### src/rtl/alu_core.sv
// alu_core: registered ALU for the execute stage.
// The adder, comparator, boolean unit and shifter all evaluate in parallel.
// alufn[5:4] picks which result is registered. The z/v/n flags always come
// from the adder, whichever unit is selected.
module alu_core #(
    parameter int WIDTH = 32
) (
    input  logic             clk,
    input  logic             reset,
    input  logic             in_valid,
    input  logic [5:0]       alufn,
    input  logic [WIDTH-1:0] a,
    input  logic [WIDTH-1:0] b,
    output logic             out_valid,
    output logic [WIDTH-1:0] result,
    output logic             z,
    output logic             v,
    output logic             n
);
    localparam int SHW = $clog2(WIDTH);

    // adder / subtractor
    logic [WIDTH-1:0] xb, s;
    logic             s_z, s_v, s_n;

    // comparator keeps its own a-b so it does not depend on alufn[0]
    logic [WIDTH-1:0] sc;
    logic             zc, vc, nc, cmp_bit;
    logic [WIDTH-1:0] cmp_res;

    // boolean unit and shifter
    logic [WIDTH-1:0] bool_res;
    logic [SHW-1:0]   sh;
    logic [WIDTH-1:0] shl, shr, sra, shf_res;

    logic [WIDTH-1:0] sel_res;

    assign xb  = b ^ {WIDTH{alufn[0]}};
    assign s   = a + xb + {{(WIDTH-1){1'b0}}, alufn[0]};
    assign s_z = (s == '0);
    assign s_n = s[WIDTH-1];
    assign s_v = (a[WIDTH-1] & xb[WIDTH-1] & ~s[WIDTH-1]) |
                 (~a[WIDTH-1] & ~xb[WIDTH-1] & s[WIDTH-1]);

    assign sc  = a + ~b + {{(WIDTH-1){1'b0}}, 1'b1};
    assign zc  = (sc == '0);
    assign nc  = sc[WIDTH-1];
    assign vc  = (a[WIDTH-1] & ~b[WIDTH-1] & ~sc[WIDTH-1]) |
                 (~a[WIDTH-1] & b[WIDTH-1] & sc[WIDTH-1]);

    // each result bit looks up alufn[3:0] as a truth table indexed by {b,a}
    for (genvar i = 0; i < WIDTH; i++) begin : g_bool
        assign bool_res[i] = alufn[{b[i], a[i]}];
    end

    assign sh  = b[SHW-1:0];
    assign shl = a << sh;
    assign shr = a >> sh;
    assign sra = $signed(a) >>> sh;

    // pick the compare test; code 00 yields 0
    always_comb begin
        cmp_bit = 1'b0;
        case (alufn[2:1])
            2'b01:   cmp_bit = zc;
            2'b10:   cmp_bit = nc ^ vc;
            2'b11:   cmp_bit = zc | (nc ^ vc);
            default: cmp_bit = 1'b0;
        endcase
    end

    assign cmp_res = {{(WIDTH-1){1'b0}}, cmp_bit};

    // pick the shift; code 10 falls back to a left shift
    always_comb begin
        shf_res = shl;
        case (alufn[1:0])
            2'b01:   shf_res = shr;
            2'b11:   shf_res = sra;
            default: shf_res = shl;
        endcase
    end

    // unit select on alufn[5:4]
    always_comb begin
        sel_res = s;
        case (alufn[5:4])
            2'b00:   sel_res = s;
            2'b01:   sel_res = bool_res;
            2'b10:   sel_res = shf_res;
            default: sel_res = cmp_res;
        endcase
    end

    // output register: capture on valid, hold otherwise, async clear on reset
    always_ff @(posedge clk or posedge reset) begin
        if (reset) begin
            out_valid <= 1'b0;
            result    <= '0;
            z         <= 1'b0;
            v         <= 1'b0;
            n         <= 1'b0;
        end else begin
            out_valid <= in_valid;
            if (in_valid) begin
                result <= sel_res;
                z      <= s_z;
                v      <= s_v;
                n      <= s_n;
            end
        end
    end

endmodule

### config.mk
export PLATFORM = asap7
export DESIGN_NAME = alu_core
export DESIGN_NICKNAME = d
export VERILOG_FILES = /design/src/rtl/alu_core.sv
export SDC_FILE = /design/constraint.sdc
export NUM_CORES = 1
export LEC_CHECK = 0
export BUFFER_PORTS_ARGS = -buffer_cell BUFx2_ASAP7_75t_R
export CORE_UTILIZATION = 40
export CORNER = BC
export DETAILED_ROUTE_END_ITERATION = 8
export GPL_TIMING_DRIVEN = 0
export SYNTH_ARGS = -nofsm -noshare
export SYNTH_HDL_FRONTEND = slang
export SYNTH_SLANG_ARGS = --single-unit
### constraint.sdc
# times in ps, capacitances in fF
create_clock -name clk -period 1530 [get_ports clk]
set_clock_uncertainty 20 [all_clocks]
set_input_delay 229.5 -clock clk [delete_from_list [all_inputs] [get_ports clk]]
set_output_delay 229.5 -clock clk [all_outputs]
set_load 2 [all_outputs]
### asap7_excerpts/config.mk
# Some lines of asap7/config.mk
# The design's config.mk overrides what is set with ?=.
export DONT_USE_CELLS          = *x1p*_ASAP7* *xp*_ASAP7*
export DONT_USE_CELLS          += SDF* ICG*
export IO_PLACER_H             ?= M4
export IO_PLACER_V             ?= M5
export PLACE_DENSITY ?= 0.60
export MIN_ROUTING_LAYER       ?= M2
export MIN_CLK_ROUTING_LAYER   ?= M4
export MAX_ROUTING_LAYER       ?= M7
### asap7_excerpts/tech.lef
# Some lines of asap7/lef/asap7_tech_1x_201209.lef
LAYER M1
  TYPE ROUTING ;
  DIRECTION VERTICAL ;
  PITCH 0.036 ;
  WIDTH 0.018 ;
END M1
LAYER M2
  TYPE ROUTING ;
  DIRECTION HORIZONTAL ;
  WIDTH 0.018 ;
  PITCH 0.045 0.036 ;
END M2
LAYER M3
  TYPE ROUTING ;
  DIRECTION VERTICAL ;
  PITCH 0.036 ;
  WIDTH 0.018 ;
END M3
LAYER M4
  TYPE ROUTING ;
  DIRECTION HORIZONTAL ;
  PITCH 0.048 ;
  WIDTH 0.024 ;
END M4
LAYER M5
  TYPE ROUTING ;
  DIRECTION VERTICAL ;
  PITCH 0.048 ;
  WIDTH 0.024 ;
END M5
LAYER M6
  TYPE ROUTING ;
  DIRECTION HORIZONTAL ;
  PITCH 0.064 ;
  WIDTH 0.032 ;
END M6
LAYER M7
  TYPE ROUTING ;
  DIRECTION VERTICAL ;
  PITCH 0.064 ;
  WIDTH 0.032 ;
  TYPE ROUTING ;
  DIRECTION VERTICAL ;
END M7
# Some lines of asap7/lef/asap7sc7p5t_28_R_1x_220121a.lef
SITE asap7sc7p5t
  CLASS CORE ;
  SIZE 0.054 BY 0.270 ;
END asap7sc7p5t
### asap7_excerpts/setRC.tcl
# Some lines of asap7/setRC.tcl
# kohm/um and fF/um, for estimates until the routed wires are extracted.
set_layer_rc -layer M2 -resistance 4.62311E-02 -capacitance 1.84542E-01
set_layer_rc -layer M3 -resistance 3.63251E-02 -capacitance 1.53955E-01
set_layer_rc -layer M4 -resistance 2.03083E-02 -capacitance 1.89434E-01
set_layer_rc -layer M5 -resistance 1.93005E-02 -capacitance 1.71593E-01
set_layer_rc -layer M6 -resistance 1.18619E-02 -capacitance 1.76146E-01
set_layer_rc -layer M7 -resistance 1.25311E-02 -capacitance 1.47030E-01
set_wire_rc -signal -resistance 3.23151E-02 -capacitance 1.73323E-01
set_wire_rc -clock -resistance 5.13971E-02 -capacitance 1.44549E-01
### asap7_excerpts/cells.lib
/* Excerpt of the cell library that the flow read, with its values unchanged. Cells: for some kinds
   of gate, the type with the most total area after synthesis (run 1). Some cells of the worst setup
   path after layout (run 1) are included. Delay tables are given for some arcs of that path, cut to
   the rows and columns near its slews and loads. Of an arc's conditions, only those that set its
   delay on the path are kept. The other tables are samples, cut to their first index points. All
   files have the units and conditions of the first. Other cells, attributes and tables are omitted.
   */
/* asap7/lib/NLDM/asap7sc7p5t_AO_RVT_FF_nldm_211120.lib.gz */
library (asap7sc7p5t_AO_RVT_FF_nldm_211120) {
  delay_model : table_lookup;
  capacitive_load_unit (1,ff);
  leakage_power_unit : "1pW";
  time_unit : "1ps";
  voltage_unit : "1V";
  nom_temperature : 0;
  nom_voltage : 0.77;
  operating_conditions (PVT_0P77V_0C) {
    process : 1;
    temperature : 0;
    voltage : 0.77;
  }
  power_lut_template (power_template_7x7_x1) {
    variable_1 : input_transition_time;
    variable_2 : total_output_net_capacitance;
  }
  cell (AO21x1_ASAP7_75t_R) {
    area : 0.08748;
    leakage_power () {
      value : 82.0151;
    }
    pin (Y) {
      direction : output;
      function : "(A1 * A2) + (B)";
      internal_power () {
        related_pin : "B";
        when : "(!A1 * !A2)";
        rise_power (power_template_7x7_x1) {
          index_1 ("5, 10, 20");
          index_2 ("0.72, 1.44");
          values ( \
            "0.124563, 0.130423", \
            "0.118582, 0.123404", \
            "0.11508, 0.119451" \
          );
        }
      }
    }
    pin (A1) {
      direction : input;
      capacitance : 0.620008;
      rise_capacitance : 0.620008;
      fall_capacitance : 0.611597;
    }
    pin (A2) {
      direction : input;
      capacitance : 0.634173;
      rise_capacitance : 0.634173;
      fall_capacitance : 0.634001;
    }
    pin (B) {
      direction : input;
      capacitance : 0.634463;
      rise_capacitance : 0.626818;
      fall_capacitance : 0.634463;
    }
  }
}
/* asap7/lib/NLDM/asap7sc7p5t_INVBUF_RVT_FF_nldm_220122.lib.gz */
library (asap7sc7p5t_INVBUF_RVT_FF_nldm_211120) {
  lu_table_template (delay_template_7x7_x1) {
    variable_1 : input_net_transition;
    variable_2 : total_output_net_capacitance;
  }
  cell (BUFx2_ASAP7_75t_R) {
    area : 0.0729;
    pin (Y) {
      direction : output;
      function : "A";
      timing () {
        related_pin : "A";
        timing_sense : positive_unate;
        timing_type : combinational;
        cell_fall (delay_template_7x7_x1) {
          index_1 ("10, 20, 40");
          index_2 ("5.76, 11.52, 23.04");
          values ( \
            "21.0313, 27.9712, 41.4448", \
            "24.1683, 31.066, 44.5322", \
            "29.1814, 36.1697, 49.6531" \
          );
        }
      }
    }
    pin (A) {
      direction : input;
      capacitance : 0.577042;
      rise_capacitance : 0.577042;
      fall_capacitance : 0.576706;
    }
  }
  cell (INVx1_ASAP7_75t_R) {
    area : 0.04374;
    pin (Y) {
      direction : output;
      function : "!A";
      timing () {
        related_pin : "A";
        timing_sense : negative_unate;
        timing_type : combinational;
        cell_fall (delay_template_7x7_x1) {
          index_1 ("10, 20, 40");
          index_2 ("5.76, 11.52");
          values ( \
            "17.9746, 31.2557", \
            "21.2492, 34.4354", \
            "27.2499, 40.9069" \
          );
        }
      }
    }
    pin (A) {
      direction : input;
      capacitance : 0.683716;
      rise_capacitance : 0.683678;
      fall_capacitance : 0.683716;
    }
  }
}
/* asap7/lib/NLDM/asap7sc7p5t_OA_RVT_FF_nldm_211120.lib.gz */
library (asap7sc7p5t_OA_RVT_FF_nldm_211120) {
  lu_table_template (delay_template_7x7_x1) {
    variable_1 : input_net_transition;
    variable_2 : total_output_net_capacitance;
  }
  power_lut_template (power_template_7x7_x1) {
    variable_1 : input_transition_time;
    variable_2 : total_output_net_capacitance;
  }
  cell (OA211x2_ASAP7_75t_R) {
    area : 0.11664;
    leakage_power () {
      value : 109.87;
    }
    pin (Y) {
      direction : output;
      function : "(A1 * B * C) + (A2 * B * C)";
      internal_power () {
        related_pin : "C";
        when : "(!A1 * A2 * B)";
        rise_power (power_template_7x7_x1) {
          index_1 ("5, 10");
          index_2 ("1.44, 2.88, 5.76");
          values ( \
            "0.241871, 0.248194, 0.257926", \
            "0.239628, 0.245737, 0.255553" \
          );
        }
      }
    }
    pin (A1) {
      direction : input;
      capacitance : 0.541166;
      rise_capacitance : 0.536639;
      fall_capacitance : 0.541166;
    }
    pin (A2) {
      direction : input;
      capacitance : 0.570419;
      rise_capacitance : 0.570067;
      fall_capacitance : 0.570419;
    }
    pin (B) {
      direction : input;
      capacitance : 0.437017;
      rise_capacitance : 0.437017;
      fall_capacitance : 0.430291;
    }
    pin (C) {
      direction : input;
      capacitance : 0.447261;
      rise_capacitance : 0.447261;
      fall_capacitance : 0.439142;
    }
  }
  cell (OA31x2_ASAP7_75t_R) {
    area : 0.2187;
    pin (Y) {
      direction : output;
      function : "(A1 * B1) + (A2 * B1) + (A3 * B1)";
      timing () {
        related_pin : "B1";
        timing_sense : positive_unate;
        timing_type : combinational;
        when : "(A1 * !A2 * !A3)";
        cell_rise (delay_template_7x7_x1) {
          index_1 ("5, 10");
          index_2 ("1.44, 2.88, 5.76, 11.52");
          values ( \
            "21.1732, 23.9734, 28.6372, 36.8677", \
            "22.1889, 24.9724, 29.6398, 37.8646" \
          );
        }
      }
    }
    pin (A1) {
      direction : input;
      capacitance : 0.976859;
      rise_capacitance : 0.958731;
      fall_capacitance : 0.976859;
    }
    pin (A2) {
      direction : input;
      capacitance : 0.981166;
      rise_capacitance : 0.965254;
      fall_capacitance : 0.981166;
    }
    pin (A3) {
      direction : input;
      capacitance : 1.15869;
      rise_capacitance : 1.15869;
      fall_capacitance : 1.1571;
    }
    pin (B1) {
      direction : input;
      capacitance : 0.556164;
      rise_capacitance : 0.556164;
      fall_capacitance : 0.54864;
    }
  }
}
/* asap7/lib/NLDM/asap7sc7p5t_SIMPLE_RVT_FF_nldm_211120.lib.gz */
library (asap7sc7p5t_SIMPLE_RVT_FF_nldm_250407) {
  lu_table_template (delay_template_7x7) {
    variable_1 : input_net_transition;
    variable_2 : total_output_net_capacitance;
  }
  cell (AND3x1_ASAP7_75t_R) {
    area : 0.08748;
    pin (Y) {
      direction : output;
      function : "(A * B * C)";
      timing () {
        related_pin : "A";
        timing_sense : positive_unate;
        timing_type : combinational;
        cell_rise (delay_template_7x7) {
          index_1 ("20, 40");
          index_2 ("0.72, 1.44, 2.88");
          values ( \
            "19.8466, 22.4517, 26.9087", \
            "23.2598, 25.891, 30.4629" \
          );
        }
      }
    }
    pin (A) {
      direction : input;
      capacitance : 0.653322;
      rise_capacitance : 0.652422;
      fall_capacitance : 0.653322;
    }
    pin (B) {
      direction : input;
      capacitance : 0.612447;
      rise_capacitance : 0.612447;
      fall_capacitance : 0.601276;
    }
    pin (C) {
      direction : input;
      capacitance : 0.645417;
      rise_capacitance : 0.645417;
      fall_capacitance : 0.633478;
    }
  }
  cell (FAx1_ASAP7_75t_R) {
    area : 0.20412;
    pin (CON) {
      direction : output;
      function : "(!A * !B) + (!A * !CI) + (!B * !CI)";
      timing () {
        related_pin : "CI";
        timing_sense : negative_unate;
        timing_type : combinational;
        when : "(!A * B)";
        cell_rise (delay_template_7x7) {
          index_1 ("10, 20, 40");
          index_2 ("1.44, 2.88");
          values ( \
            "18.8075, 26.4331", \
            "21.8717, 29.5052", \
            "27.7676, 35.8551" \
          );
        }
      }
    }
    pin (SN) {
      direction : output;
      function : "(A * B * !CI) + (A * !B * CI) + (!A * B * CI) + (!A * !B * !CI)";
    }
    pin (A) {
      direction : input;
      capacitance : 2.04328;
      rise_capacitance : 2.04328;
      fall_capacitance : 2.0414;
    }
    pin (B) {
      direction : input;
      capacitance : 2.24198;
      rise_capacitance : 2.23871;
      fall_capacitance : 2.24198;
    }
    pin (CI) {
      direction : input;
      capacitance : 1.65129;
      rise_capacitance : 1.64904;
      fall_capacitance : 1.65129;
    }
  }
  cell (NAND2x1_ASAP7_75t_R) {
    area : 0.08748;
    cell_leakage_power : 73.0228;
    leakage_power () {
      value : 73.0228;
    }
    pin (Y) {
      direction : output;
      function : "(!A) + (!B)";
    }
    pin (A) {
      direction : input;
      capacitance : 1.07898;
      rise_capacitance : 1.07898;
      fall_capacitance : 1.04531;
    }
    pin (B) {
      direction : input;
      capacitance : 1.08055;
      rise_capacitance : 1.07894;
      fall_capacitance : 1.08055;
    }
  }
  cell (OR2x2_ASAP7_75t_R) {
    area : 0.08748;
    pin (Y) {
      direction : output;
      function : "(A) + (B)";
      timing () {
        related_pin : "B";
        timing_sense : positive_unate;
        timing_type : combinational;
        cell_rise (delay_template_7x7) {
          index_1 ("20, 40, 80");
          index_2 ("1.44, 2.88");
          values ( \
            "17.8193, 20.1622", \
            "21.6832, 24.0893", \
            "26.7702, 29.2902" \
          );
        }
      }
    }
    pin (A) {
      direction : input;
      capacitance : 0.574119;
      rise_capacitance : 0.561511;
      fall_capacitance : 0.574119;
    }
    pin (B) {
      direction : input;
      capacitance : 0.572042;
      rise_capacitance : 0.572042;
      fall_capacitance : 0.571471;
    }
  }
  cell (XNOR2x2_ASAP7_75t_R) {
    area : 0.16038;
    cell_leakage_power : 154.365;
    leakage_power () {
      value : 154.365;
    }
    pin (Y) {
      direction : output;
      function : "(A * B) + (!A * !B)";
      timing () {
        related_pin : "A";
        timing_sense : negative_unate;
        timing_type : combinational;
        when : "!B";
        cell_fall (delay_template_7x7) {
          index_1 ("10, 20");
          index_2 ("2.88, 5.76, 11.52");
          values ( \
            "28.4222, 32.6686, 40.0431", \
            "30.7988, 35.0457, 42.4132" \
          );
        }
      }
    }
    pin (A) {
      direction : input;
      capacitance : 1.08224;
      rise_capacitance : 1.07583;
      fall_capacitance : 1.08224;
    }
    pin (B) {
      direction : input;
      capacitance : 1.01434;
      rise_capacitance : 1.01434;
      fall_capacitance : 0.918217;
    }
  }
}
/* asap7/lib/NLDM/asap7sc7p5t_SEQ_RVT_FF_nldm_220123.lib */
library (asap7sc7p5t_SEQ_RVT_FF_nldm_220123) {
  cell (DFFASRHQNx1_ASAP7_75t_R) {
    area : 0.37908;
    leakage_power () {
      value : 190.671;
    }
    pin (QN) {
      direction : output;
      function : "IQN";
    }
    pin (CLK) {
      direction : input;
      capacitance : 0.503152;
      rise_capacitance : 0.503152;
      fall_capacitance : 0.502958;
    }
    pin (D) {
      direction : input;
      capacitance : 0.623429;
      rise_capacitance : 0.623429;
      fall_capacitance : 0.620511;
    }
    pin (RESETN) {
      direction : input;
      capacitance : 0.802909;
      rise_capacitance : 0.802909;
      fall_capacitance : 0.800303;
    }
    pin (SETN) {
      direction : input;
      capacitance : 1.16446;
      rise_capacitance : 1.16211;
      fall_capacitance : 1.16446;
    }
    ff (IQN,IQNN) {
      clear : "!SETN";
      clocked_on : "CLK";
      next_state : "!D";
      preset : "!RESETN";
    }
  }
}
; ---- After elaboration in Yosys (flattened, before gate mapping)
; Cells that the tools add are included.
[totals]
input_bits = 73
word_cells = 140
register_bits = 36
output_inout_bits = 36
[classes]
n_mux = 67
n_reduce_logical = 3
n_shift = 3
n_eq_ne = 7
n_lt_le_gt_ge = 32
add_sub_neg = 4
bitwise_logic = 19
[ops]
columns = cell, n
row1 = "2-bit by 4-bit less-than comparator with 1-bit output, second input constant", 32
row2 = 32-bit one-hot mux with 3 select lines, 1
row3 = 32-bit adder, 2
row4 = 1-bit binary-select mux with 2-bit select, 32
row5 = 32-bit zero test, 2
row6 = 32-bit one-hot mux with 2 select lines, 1
row7 = 32-bit by 1-bit adder with 32-bit output, 1
row8 = "32-bit by 1-bit adder with 32-bit output, second input constant", 1
row9 = 1-bit two-way mux, 32
row10 = 32-bit NOT, 1
row11 = 32-bit by 5-bit << shifter with 32-bit output, 1
row12 = 32-bit by 5-bit >> shifter with 32-bit output, 1
row13 = 32-bit by 5-bit >>> shifter with 32-bit output, 1
row14 = 32-bit bitwise XOR, 1
row15 = 1-bit AND, 8
row16 = "2-bit == test, second input constant", 4
row17 = "2-bit by 1-bit == test with 1-bit output, second input constant", 3
row18 = 1-bit NOT, 5
row19 = 1-bit OR, 3
row20 = 1-bit one-hot mux with 3 select lines, 1
row21 = 2-bit zero test, 1
row22 = 1-bit bitwise XOR, 1

; ---- Logic depth before layout (Yosys ltp)
; Gate-level depths: netlist (run 1).
[depth]
word_depth = 10
mapped_depth = 20
depth_no_buf = 14

; ---- Worst setup path before layout (run 1)
; No wires, ideal clock.
[synth_timing]
path_kind = input port to flip-flop
from = input port alufn[0]
to = register z
setup_slack_ps = 807.0
arrival_time_ps = 687.8
path_stages = 20
setup_time_ps = 15.3
required_time_ps = 1494.7
path_buffers = 6
path_cell_list = INVx1 BUFx3 BUFx2 BUFx3 BUFx2 BUFx2 BUFx2 OA21x2 FAx1 OR2x2 MAJx2 OA31x2 AO21x1 AND3x1 XNOR2x2 OR4x1 OR5x1 OR5x1 OR5x1 OAI21x1
[synth_via]
elab_chain_cells = 4
[synth_rtl]
columns = item, line
row1 = from (decl), 11  ; input logic [5:0] alufn,
row2 = 32-bit bitwise XOR, 38  ; assign xb = b ^ {WIDTH{alufn[0]}};
row3 = 32-bit adder, 39  ; assign s = a + xb + {{(WIDTH-1){1'b0}}, alufn[0]};
row4 = 32-bit by 1-bit adder with 32-bit output (*), 39
row5 = 32-bit zero test (*), 40  ; assign s_z = (s == '0);
row6 = to (signal assigned), 107  ; z <= s_z;
row7 = to (decl), 16  ; output logic z,
; Every way passes the cells marked *; elsewhere a longest branch is shown, timed or not.
; A chain may end at the register's enable or synchronous reset.

; ---- Worst setup path after layout (run 1)
; Same ends and word-level chain as after synthesis.

; ---- Cells and area after synthesis (run 1), for the excerpt's cell types
[synth_cells_by_type]
columns = cell, n, total_area_um2
row1 = OA211x2, 205, 23.911
row2 = AO21x1, 227, 19.858
row3 = NAND2x1, 208, 18.196
row4 = XNOR2x2, 86, 13.793
row5 = DFFASRHQNx1, 36, 13.647
row6 = BUFx2, 148, 10.789
row7 = INVx1, 129, 5.642
row8 = AND3x1, 50, 4.374
row9 = OR2x2, 42, 3.674
row10 = OA31x2, 7, 1.531
row11 = FAx1, 1, 0.204
row12 = other types (35), 719, 81.561
row13 = total, 1858, 197.180

; ---- Slew, load and delay along the final worst setup path (run 1)
; Loads are pin plus wire capacitance. Wire resistance can move a delay away from a plain table lookup.
[layout_path_start]
path_kind = input port to flip-flop
input_arrival_ps = 229.5
[layout_arcs]
columns = cell, pins, edges, wire_delay_in_ps, input_slew_ps, fanout, load_fF, cell_delay_ps, out_arrival_ps
row1 = BUFx2, A -> Y, rise -> rise, 0.1, 0.2, 5, 5.18, 16.8, 246.4
row2 = INVx1, A -> Y, rise -> fall, 0.3, 18.8, 8, 7.36, 23.4, 270.1
row3 = BUFx3, A -> Y, fall -> fall, 2.4, 42.1, 10, 11.63, 30.8, 303.3
row4 = BUFx2, A -> Y, fall -> fall, 0.9, 24.4, 10, 12.26, 31.8, 336.1
row5 = BUFx3, A -> Y, fall -> fall, 3.0, 37.0, 10, 14.67, 30.4, 369.5
row6 = BUFx2, A -> Y, fall -> fall, 2.5, 31.9, 10, 9.50, 30.7, 402.7
row7 = BUFx2, A -> Y, fall -> fall, 0.5, 29.1, 10, 10.46, 31.5, 434.7
row8 = BUFx2, A -> Y, fall -> fall, 0.6, 31.2, 10, 12.22, 33.5, 468.7
row9 = OA21x2, A1 -> Y, fall -> fall, 3.2, 37.2, 1, 2.56, 25.0, 496.9
row10 = FAx1, CI -> CON, fall -> rise, 0.4, 11.9, 3, 2.74, 26.2, 523.6
row11 = OR2x2, B -> Y, rise -> rise, 0.3, 47.0, 1, 1.26, 22.2, 546.1
row12 = MAJx2, C -> Y, rise -> rise, 0.2, 8.5, 1, 0.59, 16.4, 562.6
row13 = OA31x2, B1 -> Y, rise -> rise, 0.0, 7.0, 3, 3.70, 25.3, 587.9
row14 = AO21x1, B -> Y, rise -> rise, 1.0, 17.4, 5, 4.81, 24.2, 613.1
row15 = AND3x1, A -> Y, rise -> rise, 0.5, 32.8, 1, 1.11, 23.4, 637.0
row16 = XNOR2x2, A -> Y, rise -> fall, 0.1, 11.8, 2, 3.83, 30.0, 667.1
row17 = OR4x1, D -> Y, fall -> fall, 0.6, 15.3, 1, 0.99, 28.1, 695.8
row18 = OR5x1, E -> Y, fall -> fall, 0.1, 11.3, 1, 1.29, 35.0, 730.9
row19 = OR5x1, D -> Y, fall -> fall, 0.2, 14.5, 1, 1.92, 37.4, 768.5
row20 = OR5x1, C -> Y, fall -> fall, 0.4, 18.4, 1, 1.75, 36.4, 805.3
row21 = OAI21x1, B -> Y, fall -> rise, 0.3, 17.3, 1, 0.69, 7.0, 812.5
[layout_path_end]
arrival_time_ps = 812.5
required_time_ps = 1531.2
setup_slack_ps = 718.6

==> summary.md, run 1 <==
| Metric | Value |
|---|---|
| Result of the run | `complete, no violations` |
| Total congestion overflow | `0` |
| All-layer global routing usage | `15.0%` |
| Max-cap check violation count | `0` |
| Half-perimeter wire length of the detailed placement result | `6.38 mm` |
| Routed wire per std cell | `3.56 um` |
| Clk Tree Root Cell | `BUFx8` |
| Total Routed Length | `7.66 mm` |
| Type of the setup path with the least slack | `input pin to flip-flop` |
| Max FO, Critical Path | `10` |
| Fraction of registers with async set/reset | `100%` |
| Maximum root-to-sink buffer count | `2` |
| Data required time at the worst endpoint | `1531 ps` |
| Vias after detailed routing | `20400` |
| Unique masters post-synth | `46` |
| Critical path cell sequence | `BUFx2 -> INVx1 -> BUFx3 -> BUFx2 -> BUFx3 -> BUFx2 -> BUFx2 -> BUFx2 -> OA21x2 -> FAx1 -> OR2x2 -> MAJx2 -> OA31x2 -> AO21x1 -> AND3x1 -> XNOR2x2 -> OR4x1 -> OR5x1 -> OR5x1 -> OR5x1 -> OAI21x1` |
| Finish-stage setup viols | `0` |
| Number of post-CTS setup repair buffers | `0` |
| Maximum ir drop on the vdd rail | `0.000559 V` |
| Die outline height | `24.2 um` |
| Post_cts resized | `0` |
| Count of pins on the block boundary | `109` |
| CTS tree | `done` |
| Count of cells along the worst register-to-register path | `3` |
| Final Hold Slack | `19.0 ps` |
| Cts-stage hold buffer count | `0` |
| Most used flip-flop cell after synthesis | `DFFASRHQNx1` |
| Total Die Area | `586 sq um` |
| Per-cell via count in the routed design | `9.49` |
| Standard-cell row count | `81` |
| Final-report max-slew violation count | `0` |
| Residual DRC count | `0` |
| Top cell by count, worst path | `BUFx2` |
| Post-route setup TNS | `0 ps` |
| Average footprint of a synthesized cell | `0.106 sq um` |
| Number of nets still failing antenna checks after routing | `0` |
| Cells on Worst Hold Path | `1` |
| Internal reg-to-reg setup slack | `1406 ps` |
| Maximum number of pins on one net before global-route repair | `37` |
| CP max stage cell | `OR5x1` |
| Post-Synthesis Cells | `1858` |
| Flip-flop and latch count after synthesis | `36` |
| Slew at the pin with the worst max-slew slack | `214 ps` |
| First-pass GRT wire length | `10.7 mm` |
| Number of global-route vias before repair | `16900` |
| Die X | `24.2 um` |
| Share of cells above drive strength 1 | `48.3%` |
| Input/output buffers | `88` |
| Leakage Power | `134 nW` |
| Fraction of the cycle the final worst path needs | `53.0%` |
| TritonCTS sink count | `36` |
| Worst setup EP type | `flip-flop` |
| Cell Pwr Density | `1630 mW/mm^2` |
| Signal arrival time at the worst endpoint | `813 ps` |
| Synth warn | `1` |
| Cell depth of the worst setup path | `21` |
| Sequential fraction of the synthesis area | `6.92%` |
| Num CTS Buffers | `5` |
| Number of DRC violations after detailed-routing iteration 0 | `579` |
| Max-Slew Margin vs Limit | `33.1%` |
| Highest Clock Rate | `1230 MHz` |
| Diodes inserted | `0` |
| Type of the worst min-delay path | `flip-flop to flip-flop` |
| Shortest period the worst path allows | `811 ps` |
| Area added between synthesis and finish | `7.03%` |
| Startpoint type of the worst setup path | `input pin` |
| Clock input transition at the sequential cells of the worst setup and hold paths | `10 ps` |
| H-tree depth reported by CTS | `2` |
| Final nets | `2062` |
| Routability congestion estimate from global placement | `0.703` |
| Delay of the slowest critical-path stage | `37 ps` |
| Number of buffers and inverters on the critical path | `8` |
| Final count of hold timing violations | `0` |
| Starting density of the core | `40.7%` |
| Worst-skew pair later-pin latency | `36 ps` |
| Kind of cell adding the most delay to the critical path | `buffers and inverters` |
| Post-synthesis cell area | `197 sq um` |
| RSZ-0062 raised after global routing | `no` |
| Number of iterations in the first detailed-routing pass | `5` |
| Core outline area | `484 sq um` |
[layout by cell type, fill, tap and decap left out, types with 3 or more instances in the layout]
cell,synthesis,routed
BUFx2,148,238
AO21x1,227,227
NAND2x1,208,208
OA211x2,205,205
AND2x2,142,142
INVx1,129,129
OA21x2,109,109
OR3x1,88,88
XNOR2x2,86,86
AND3x1,50,50
NOR2x1,46,46
OR2x2,42,42
XOR2x2,37,37
DFFASRHQNx1,36,36
TIEHIx1,1,36
AOI21x1,35,35
OAI21x1,32,32
AO221x1,26,26
MAJx2,25,25
AO32x1,20,20
AOI211x1,17,17
AND4x1,17,17
AO31x2,15,15
OR4x1,14,14
OA22x2,13,13
AOI22x1,13,13
BUFx3,12,12
AND5x1,9,9
OA33x2,8,8
OA31x2,7,7
NAND3x1,6,6
BUFx8,0,6
NOR3x1,5,5
OR5x1,5,5
AO211x2,4,4
AO22x1,3,3
OA222x2,3,3
[final timing paths]
path | from | endpoint
max | alufn[0] | z
min | result[15] | result[15]
max reg2reg | result[0] | result[0]
min reg2reg | result[15] | result[15]
max in group asynchronous | reset | result[24]
min in group asynchronous | reset | result[9]
[through the flow]
step | total power, mW | worst slack (ps) | area, sq um | util [%] | instances
after floorplan | 0.260 | 807 | 199 | - | 1893
after global placement | 0.308 | 696 | 210 | 43.3 | 2143
after detailed placement | 0.309 | 695 | 210 | 43.3 | 2143
after CTS | 0.340 | 732 | 211 | 43.6 | 2151
after global routing | 0.352 | 715 | 211 | 43.6 | 2151
final | 0.345 | 719 | 211 | 43.6 | 2151
[routing by layer]
| layer | global-route usage (%) | routed length, um | share of wire [%] |
|---|---|---|---|
| M2 | 34.7 | 2570 | 34 |
| M3 | 29.2 | 3480 | 45 |
| M4 | 5.96 | 1330 | 17 |
| M5 | 3.01 | 254 | 3.3 |
| M6 | 0.0421 | 14 | 0.18 |
| M7 | 0.249 | 12 | 0.16 |
[kinds of logic after synthesis]
kind of cell	count (synthesis)	synth area share, %
AO/OA/AOI/OAI	746	43.2
AND/OR/NAND/NOR	632	28.9
buffers and inverters	292	9.00
XOR/XNOR	125	10.2
flip-flops	36	6.92
adder cells (fa/ha/maj)	26	1.77
other	1	0.0222
[flip-flops by register name (all words and copies together) (netlist names)]
signal and count:
v 1, out_valid 1, z 1, result 32, n 1
[final cells by class]
class,instances,area [sq um]
well taps,162,4.72
tie cells,36,1.57
inverters,131,5.76
multi-input cells,1529,166
fillers,2633,273
plain buffers,161,12.0
flip-flops and latches,36,13.6
repair buffers,88,6.42
clock buffers,8,1.20
[cell usage after synthesis, types with 2 or more instances]
master | count | share of area [%]
OA22x2 | 13 | 0.96
OA222x2 | 3 | 0.27
OR2x2 | 42 | 1.9
AOI21x1 | 35 | 2.1
XNOR2x1 | 2 | 0.18
AO222x2 | 2 | 0.18
AND3x1 | 50 | 2.2
AOI221x1 | 2 | 0.21
NAND2x1 | 208 | 9.2
OA211x2 | 205 | 12
AOI22x1 | 13 | 0.96
MAJx2 | 25 | 1.7
DFFASRHQNx1 | 36 | 6.9
NOR2x1 | 46 | 2.0
OAI22x1 | 2 | 0.15
BUFx2 | 148 | 5.5
AO32x1 | 20 | 1.2
NOR3x1 | 5 | 0.41
OA33x2 | 8 | 0.59
XOR2x2 | 37 | 3.0
AND5x1 | 9 | 0.53
INVx2 | 2 | 0.059
AO22x1 | 3 | 0.20
OR3x1 | 88 | 3.9
INVx1 | 129 | 2.9
AO211x2 | 4 | 0.47
AND2x2 | 142 | 6.3
OA21x2 | 109 | 5.6
OA31x2 | 7 | 0.78
AO221x1 | 26 | 1.9
AOI211x1 | 17 | 1.5
OR4x1 | 14 | 0.72
AO31x2 | 15 | 1.8
AO21x1 | 227 | 10
BUFx3 | 12 | 0.53
AND4x1 | 17 | 0.88
OAI21x1 | 32 | 1.9
NAND3x1 | 6 | 0.49
XNOR2x2 | 86 | 7.0
OR5x1 | 5 | 0.30
[power breakdown]
group	total, mW	switching [mW]	internal (mW)	leakage [nW]
registers	0.0396	0.00305	0.0366	4.26
logic	0.274	0.145	0.129	128
clock network	0.0311	0.0118	0.0193	1.00
[worst reg2reg max path, delay by kind of cell (launching register included)]
kind	cells	stage delay (ps)
AOI/OAI and AO/OA	2	40
DFF	1	38
buffers and inverters	1	13
(Power assumes the default switching activity.)
==> inputs of run 2 (changes only) <==
Settings changed: ABC_AREA set to 1.
Clock period 1530 ps to 770 ps, I/O delays scaled along.
==> run 2 against run 1 <==
- non-clock buffer count down 56
- total power up 100%
- cell count up 7.2%
- hold slack better by 1.9 ps
- core utilization down 0.40 points
- sequential share of layout area down 0.098 points
- cell area up 1.5%
- critical path type unchanged
- sequential cell count unchanged
- clock power up 110%
- sequential power up 99%
==> summary.md, run 2 <==
| Metric | Value |
|---|---|
| Result of the run | `complete, no violations` |
| DR WL M3 | `3.05 mm (-12%)` |
| Most frequent cell after synthesis | `AO21x1` |
| Die outline height | `24.5 um (+1.0%)` |
| Type of the setup path with the least slack | `input pin to flip-flop` |
| Layer with the highest usage | `M2` |
| Cells on Worst Hold Path | `1 (unchanged)` |
| Routed wire per std cell | `2.93 um (-18%)` |
| M3 track demand over resource in global routing | `25.5% (-3.6 points)` |
| Count of cells along the worst register-to-register path | `3 (unchanged)` |
| Finish-stage setup viols | `0 (unchanged)` |
| Most used cells in the layout excluding fill and tap cells | `316 x AO21x1, 259 x INVx1, 218 x NAND2x1` |
| Total Die Area | `598 sq um (+2.1%)` |
| Standard-cell row count | `82 (+1.2%)` |
| Delay of the slowest critical-path stage | `32 ps (-5 ps)` |
| Top cell by count, worst path | `OAI21x1` |
| Flip-flop and latch count after synthesis | `36 (unchanged)` |
| Top area cells in the synthesized netlist | `AO21x1 14%, NAND2x1 9.5%, NOR2x1 9.2%` |
| Length of routed M4 wiring | `899 um (-32%)` |
| Part of the power in registers | `11.3% (-0.2 points)` |
| CP max stage cell | `FAx1` |
| Post_cts resized | `0 (unchanged)` |
| Terminus of the critical flop-to-flop path | `result[20]` |
| M4 usage in global routing | `3.39% (-2.6 points)` |
| Fraction of registers with async set/reset | `100% (unchanged)` |
| Power, Total | `0.700 mW (+100%)` |
| First-pass GRT wire length | `9.67 mm (-9.3%)` |
| Final-report max-slew violation count | `0 (unchanged)` |
| Diodes inserted | `0 (unchanged)` |
| Net switching power | `0.360 mW (+130%)` |
| Synth warn | `1 (unchanged)` |
| Worst-skew pair later-pin latency | `36 ps (about the same)` |
| Critical path cell sequence | `BUFx12f -> BUFx12f -> INVx2 -> OAI21x1 -> INVx1 -> FAx1 -> INVx1 -> OAI21x1 -> AOI21x1 -> OAI21x1 -> XOR2x2 -> OAI21x1 -> NOR2x1 -> NAND2x1 -> NOR3x1 -> NAND3x1 -> OAI21x1` |
| Cell Pwr Density | `3270 mW/mm^2 (+100%)` |
| TritonCTS sink count | `36 (unchanged)` |
| All-layer global routing usage | `13.3% (-1.6 points)` |
| Leakage Power | `133 nW (-0.64%)` |
| Per-cell via count in the routed design | `8.01 (-16%)` |
| Hold path startpoint | `result[3]` |
| Worst setup EP type | `flip-flop` |
| Post-route setup TNS | `0 ps (unchanged)` |
| Wl on M2 | `2.55 mm (-0.78%)` |
| Starting density of the core | `40.6% (-0.076 points)` |
| Core outline area | `496 sq um (+2.5%)` |
| Largest register by flop count | `result` |
| Leading area contributor after synthesis | `AO21x1` |
| Average footprint of a synthesized cell | `0.0993 sq um (-6.4%)` |
| Input/output buffers | `69 (-22%)` |
| Total Routed Length | `6.75 mm (-12%)` |
| Max-cap check violation count | `0 (unchanged)` |
| Number of iterations in the first detailed-routing pass | `4 (-1)` |
| Final Hold Slack | `20.8 ps (+1.86 ps)` |
| Maximum number of pins on one net before global-route repair | `37 (unchanged)` |
| Clk Tree Root Cell | `BUFx8` |
| Die X | `24.5 um (+1.0%)` |
| Cts-stage hold buffer count | `0 (unchanged)` |
| Share of cells above drive strength 1 | `30.1% (-18 points)` |
| Vias after detailed routing | `18500 (-9.5%)` |
| Residual DRC count | `0 (unchanged)` |
| Highest Clock Rate | `2510 MHz` |
| Number of buffers and inverters on the critical path | `5 (-3)` |
| Internal Pwr Total | `0.340 mW (+84%)` |
| Total congestion overflow | `0 (unchanged)` |
| Net switching fraction of the power | `51.4% (+5.1 points)` |
| Leading cell type in the layout, fill and taps excluded | `AO21x1` |
| Number of post-CTS setup repair buffers | `0 (unchanged)` |
| Most used flip-flop cell after synthesis | `DFFASRHQNx1` |
| Fraction of the cycle the final worst path needs | `51.7%` |
| Maximum ir drop on the vdd rail | `0.00114 V (+100%)` |
| Post-Synthesis Cells | `2030 (+9.3%)` |
| Shortest period the worst path allows | `398 ps` |
| Area added between synthesis and finish | `6.25%` |
| Internal reg-to-reg setup slack | `665 ps (-742 ps)` |
| Routability congestion estimate from global placement | `0.668 (-5.0%)` |
| Fillers | `2703 (+2.7%)` |
| Max FO, Critical Path | `10 (unchanged)` |
| Slew at the pin with the worst max-slew slack | `226 ps (+11.8 ps)` |
| Final nets | `2215 (+7.4%)` |
| CTS tree | `done` |
| Num CTS Buffers | `5 (unchanged)` |
| Startpoint type of the worst setup path | `input pin` |
| Maximum root-to-sink buffer count | `2 (unchanged)` |
| H-tree depth reported by CTS | `2 (unchanged)` |
| Post-synthesis cell area | `202 sq um (+2.3%)` |
| Share of total power in combinational logic | `79.3% (-0.2 points)` |
| Most used standard cells in the synthesized netlist | `316 x AO21x1, 259 x INVx1, 218 x NAND2x1, 213 x NOR2x1, 180 x AND2x2` |
| Half-perimeter wire length of the detailed placement result | `5.81 mm (-8.9%)` |
| Data required time at the worst endpoint | `772 ps (-759 ps)` |
| Clock input transition at the sequential cells of the worst setup and hold paths | `12 ps (+2 ps)` |
| Worst reg2reg startpoint | `result[20]` |
| Number of DRC violations after detailed-routing iteration 0 | `344 (-41%)` |
| Largest register FFs | `32 (unchanged)` |
| Part of the power in the clock network | `9.4% (+0.4 points)` |
| Sink of the worst hold path | `result[3]` |
| Type of the worst min-delay path | `flip-flop to flip-flop` |
| Number of nets still failing antenna checks after routing | `0 (unchanged)` |
| Signal arrival time at the worst endpoint | `400 ps (-412 ps)` |
| Number of global-route vias before repair | `16000 (-5.2%)` |
| Unique masters post-synth | `40 (-13%)` |
| RSZ-0062 raised after global routing | `no` |
| Sequential fraction of the synthesis area | `6.77% (-0.15 points)` |
| Kind of cell adding the most delay to the critical path | `buffers and inverters` |
| Share of the synthesized area in the top cell type | `13.7% (+1.6 points)` |
| Max-Slew Margin vs Limit | `29.4% (-3.7 points)` |
| Final count of hold timing violations | `0 (unchanged)` |
| Count of pins on the block boundary | `109 (unchanged)` |
| M2 demand-to-capacity share in global routing | `33.0% (-1.7 points)` |
## run 2: layout make-up
| type | instances | area (sq um) | share of cell area (%) |
|---|---|---|---|
| Buffer | 124 | 9.84 | 4.59 |
| Clock buffer | 6 | 1.11 | 0.517 |
| Clock inverter | 2 | 0.160 | 0.0748 |
| Inverter | 262 | 11.5 | 5.37 |
| Multi-Input combinational cell | 1607 | 167 | 77.8 |
| Sequential cell | 36 | 13.6 | 6.37 |
| Tap cell | 164 | 4.78 | 2.23 |
| Tie cell | 36 | 1.57 | 0.735 |
| Timing Repair Buffer | 69 | 5.03 | 2.35 |
## run 2: through the flow
step                instances  instance area [sq um]  worst slack, ps  utilization (%)
floorplan                2065                    203              372                -
global placement         2298                    213              337             42.9
detailed placement       2298                    213              337             42.9
CTS                      2306                    214              375             43.2
global route             2306                    214              361             43.2
finish                   2306                    214              372             43.2
## run 2: layer usage
metal,vias up,part of all wire (%)
M4,155,13
M2,10000,38
M7,-,0
M3,1477,45
M6,0,0.044
M5,2,3.6
M1,6826,-
## run 2: power groups by stage
stage | combinational (mW) | clock, mW | sequential [mW]
after global placement | 0.548 | 0 | 0.0802
after detailed placement | 0.550 | 0 | 0.0801
final | 0.555 | 0.0660 | 0.0789
after CTS | 0.551 | 0.0663 | 0.0789
after floorplan | 0.467 | 0 | 0.0789
after global routing | 0.574 | 0.0682 | 0.0794
## run 2: how the worst max path moves through the flow
stage	from	end	slack [ps]	cells after the start
finish	alufn[0]	z	372	17
global route	alufn[0]	z	361	17
CTS	alufn[0]	z	375	17
detailed placement	alufn[0]	z	337	17
global placement	alufn[0]	z	337	17
floorplan	alufn[0]	z	372	16
## run 2: cells by family after synthesis
kind of cell,count (synthesis),synth area share (%)
other,1,0.0217
and+or+nand+nor,732,33.2
buffers and inverters,386,10.6
xor gates and xnor gates,127,10.2
adders and majority gates,9,0.622
DFF,36,6.77
AOI/OAI and AO/OA,739,38.7
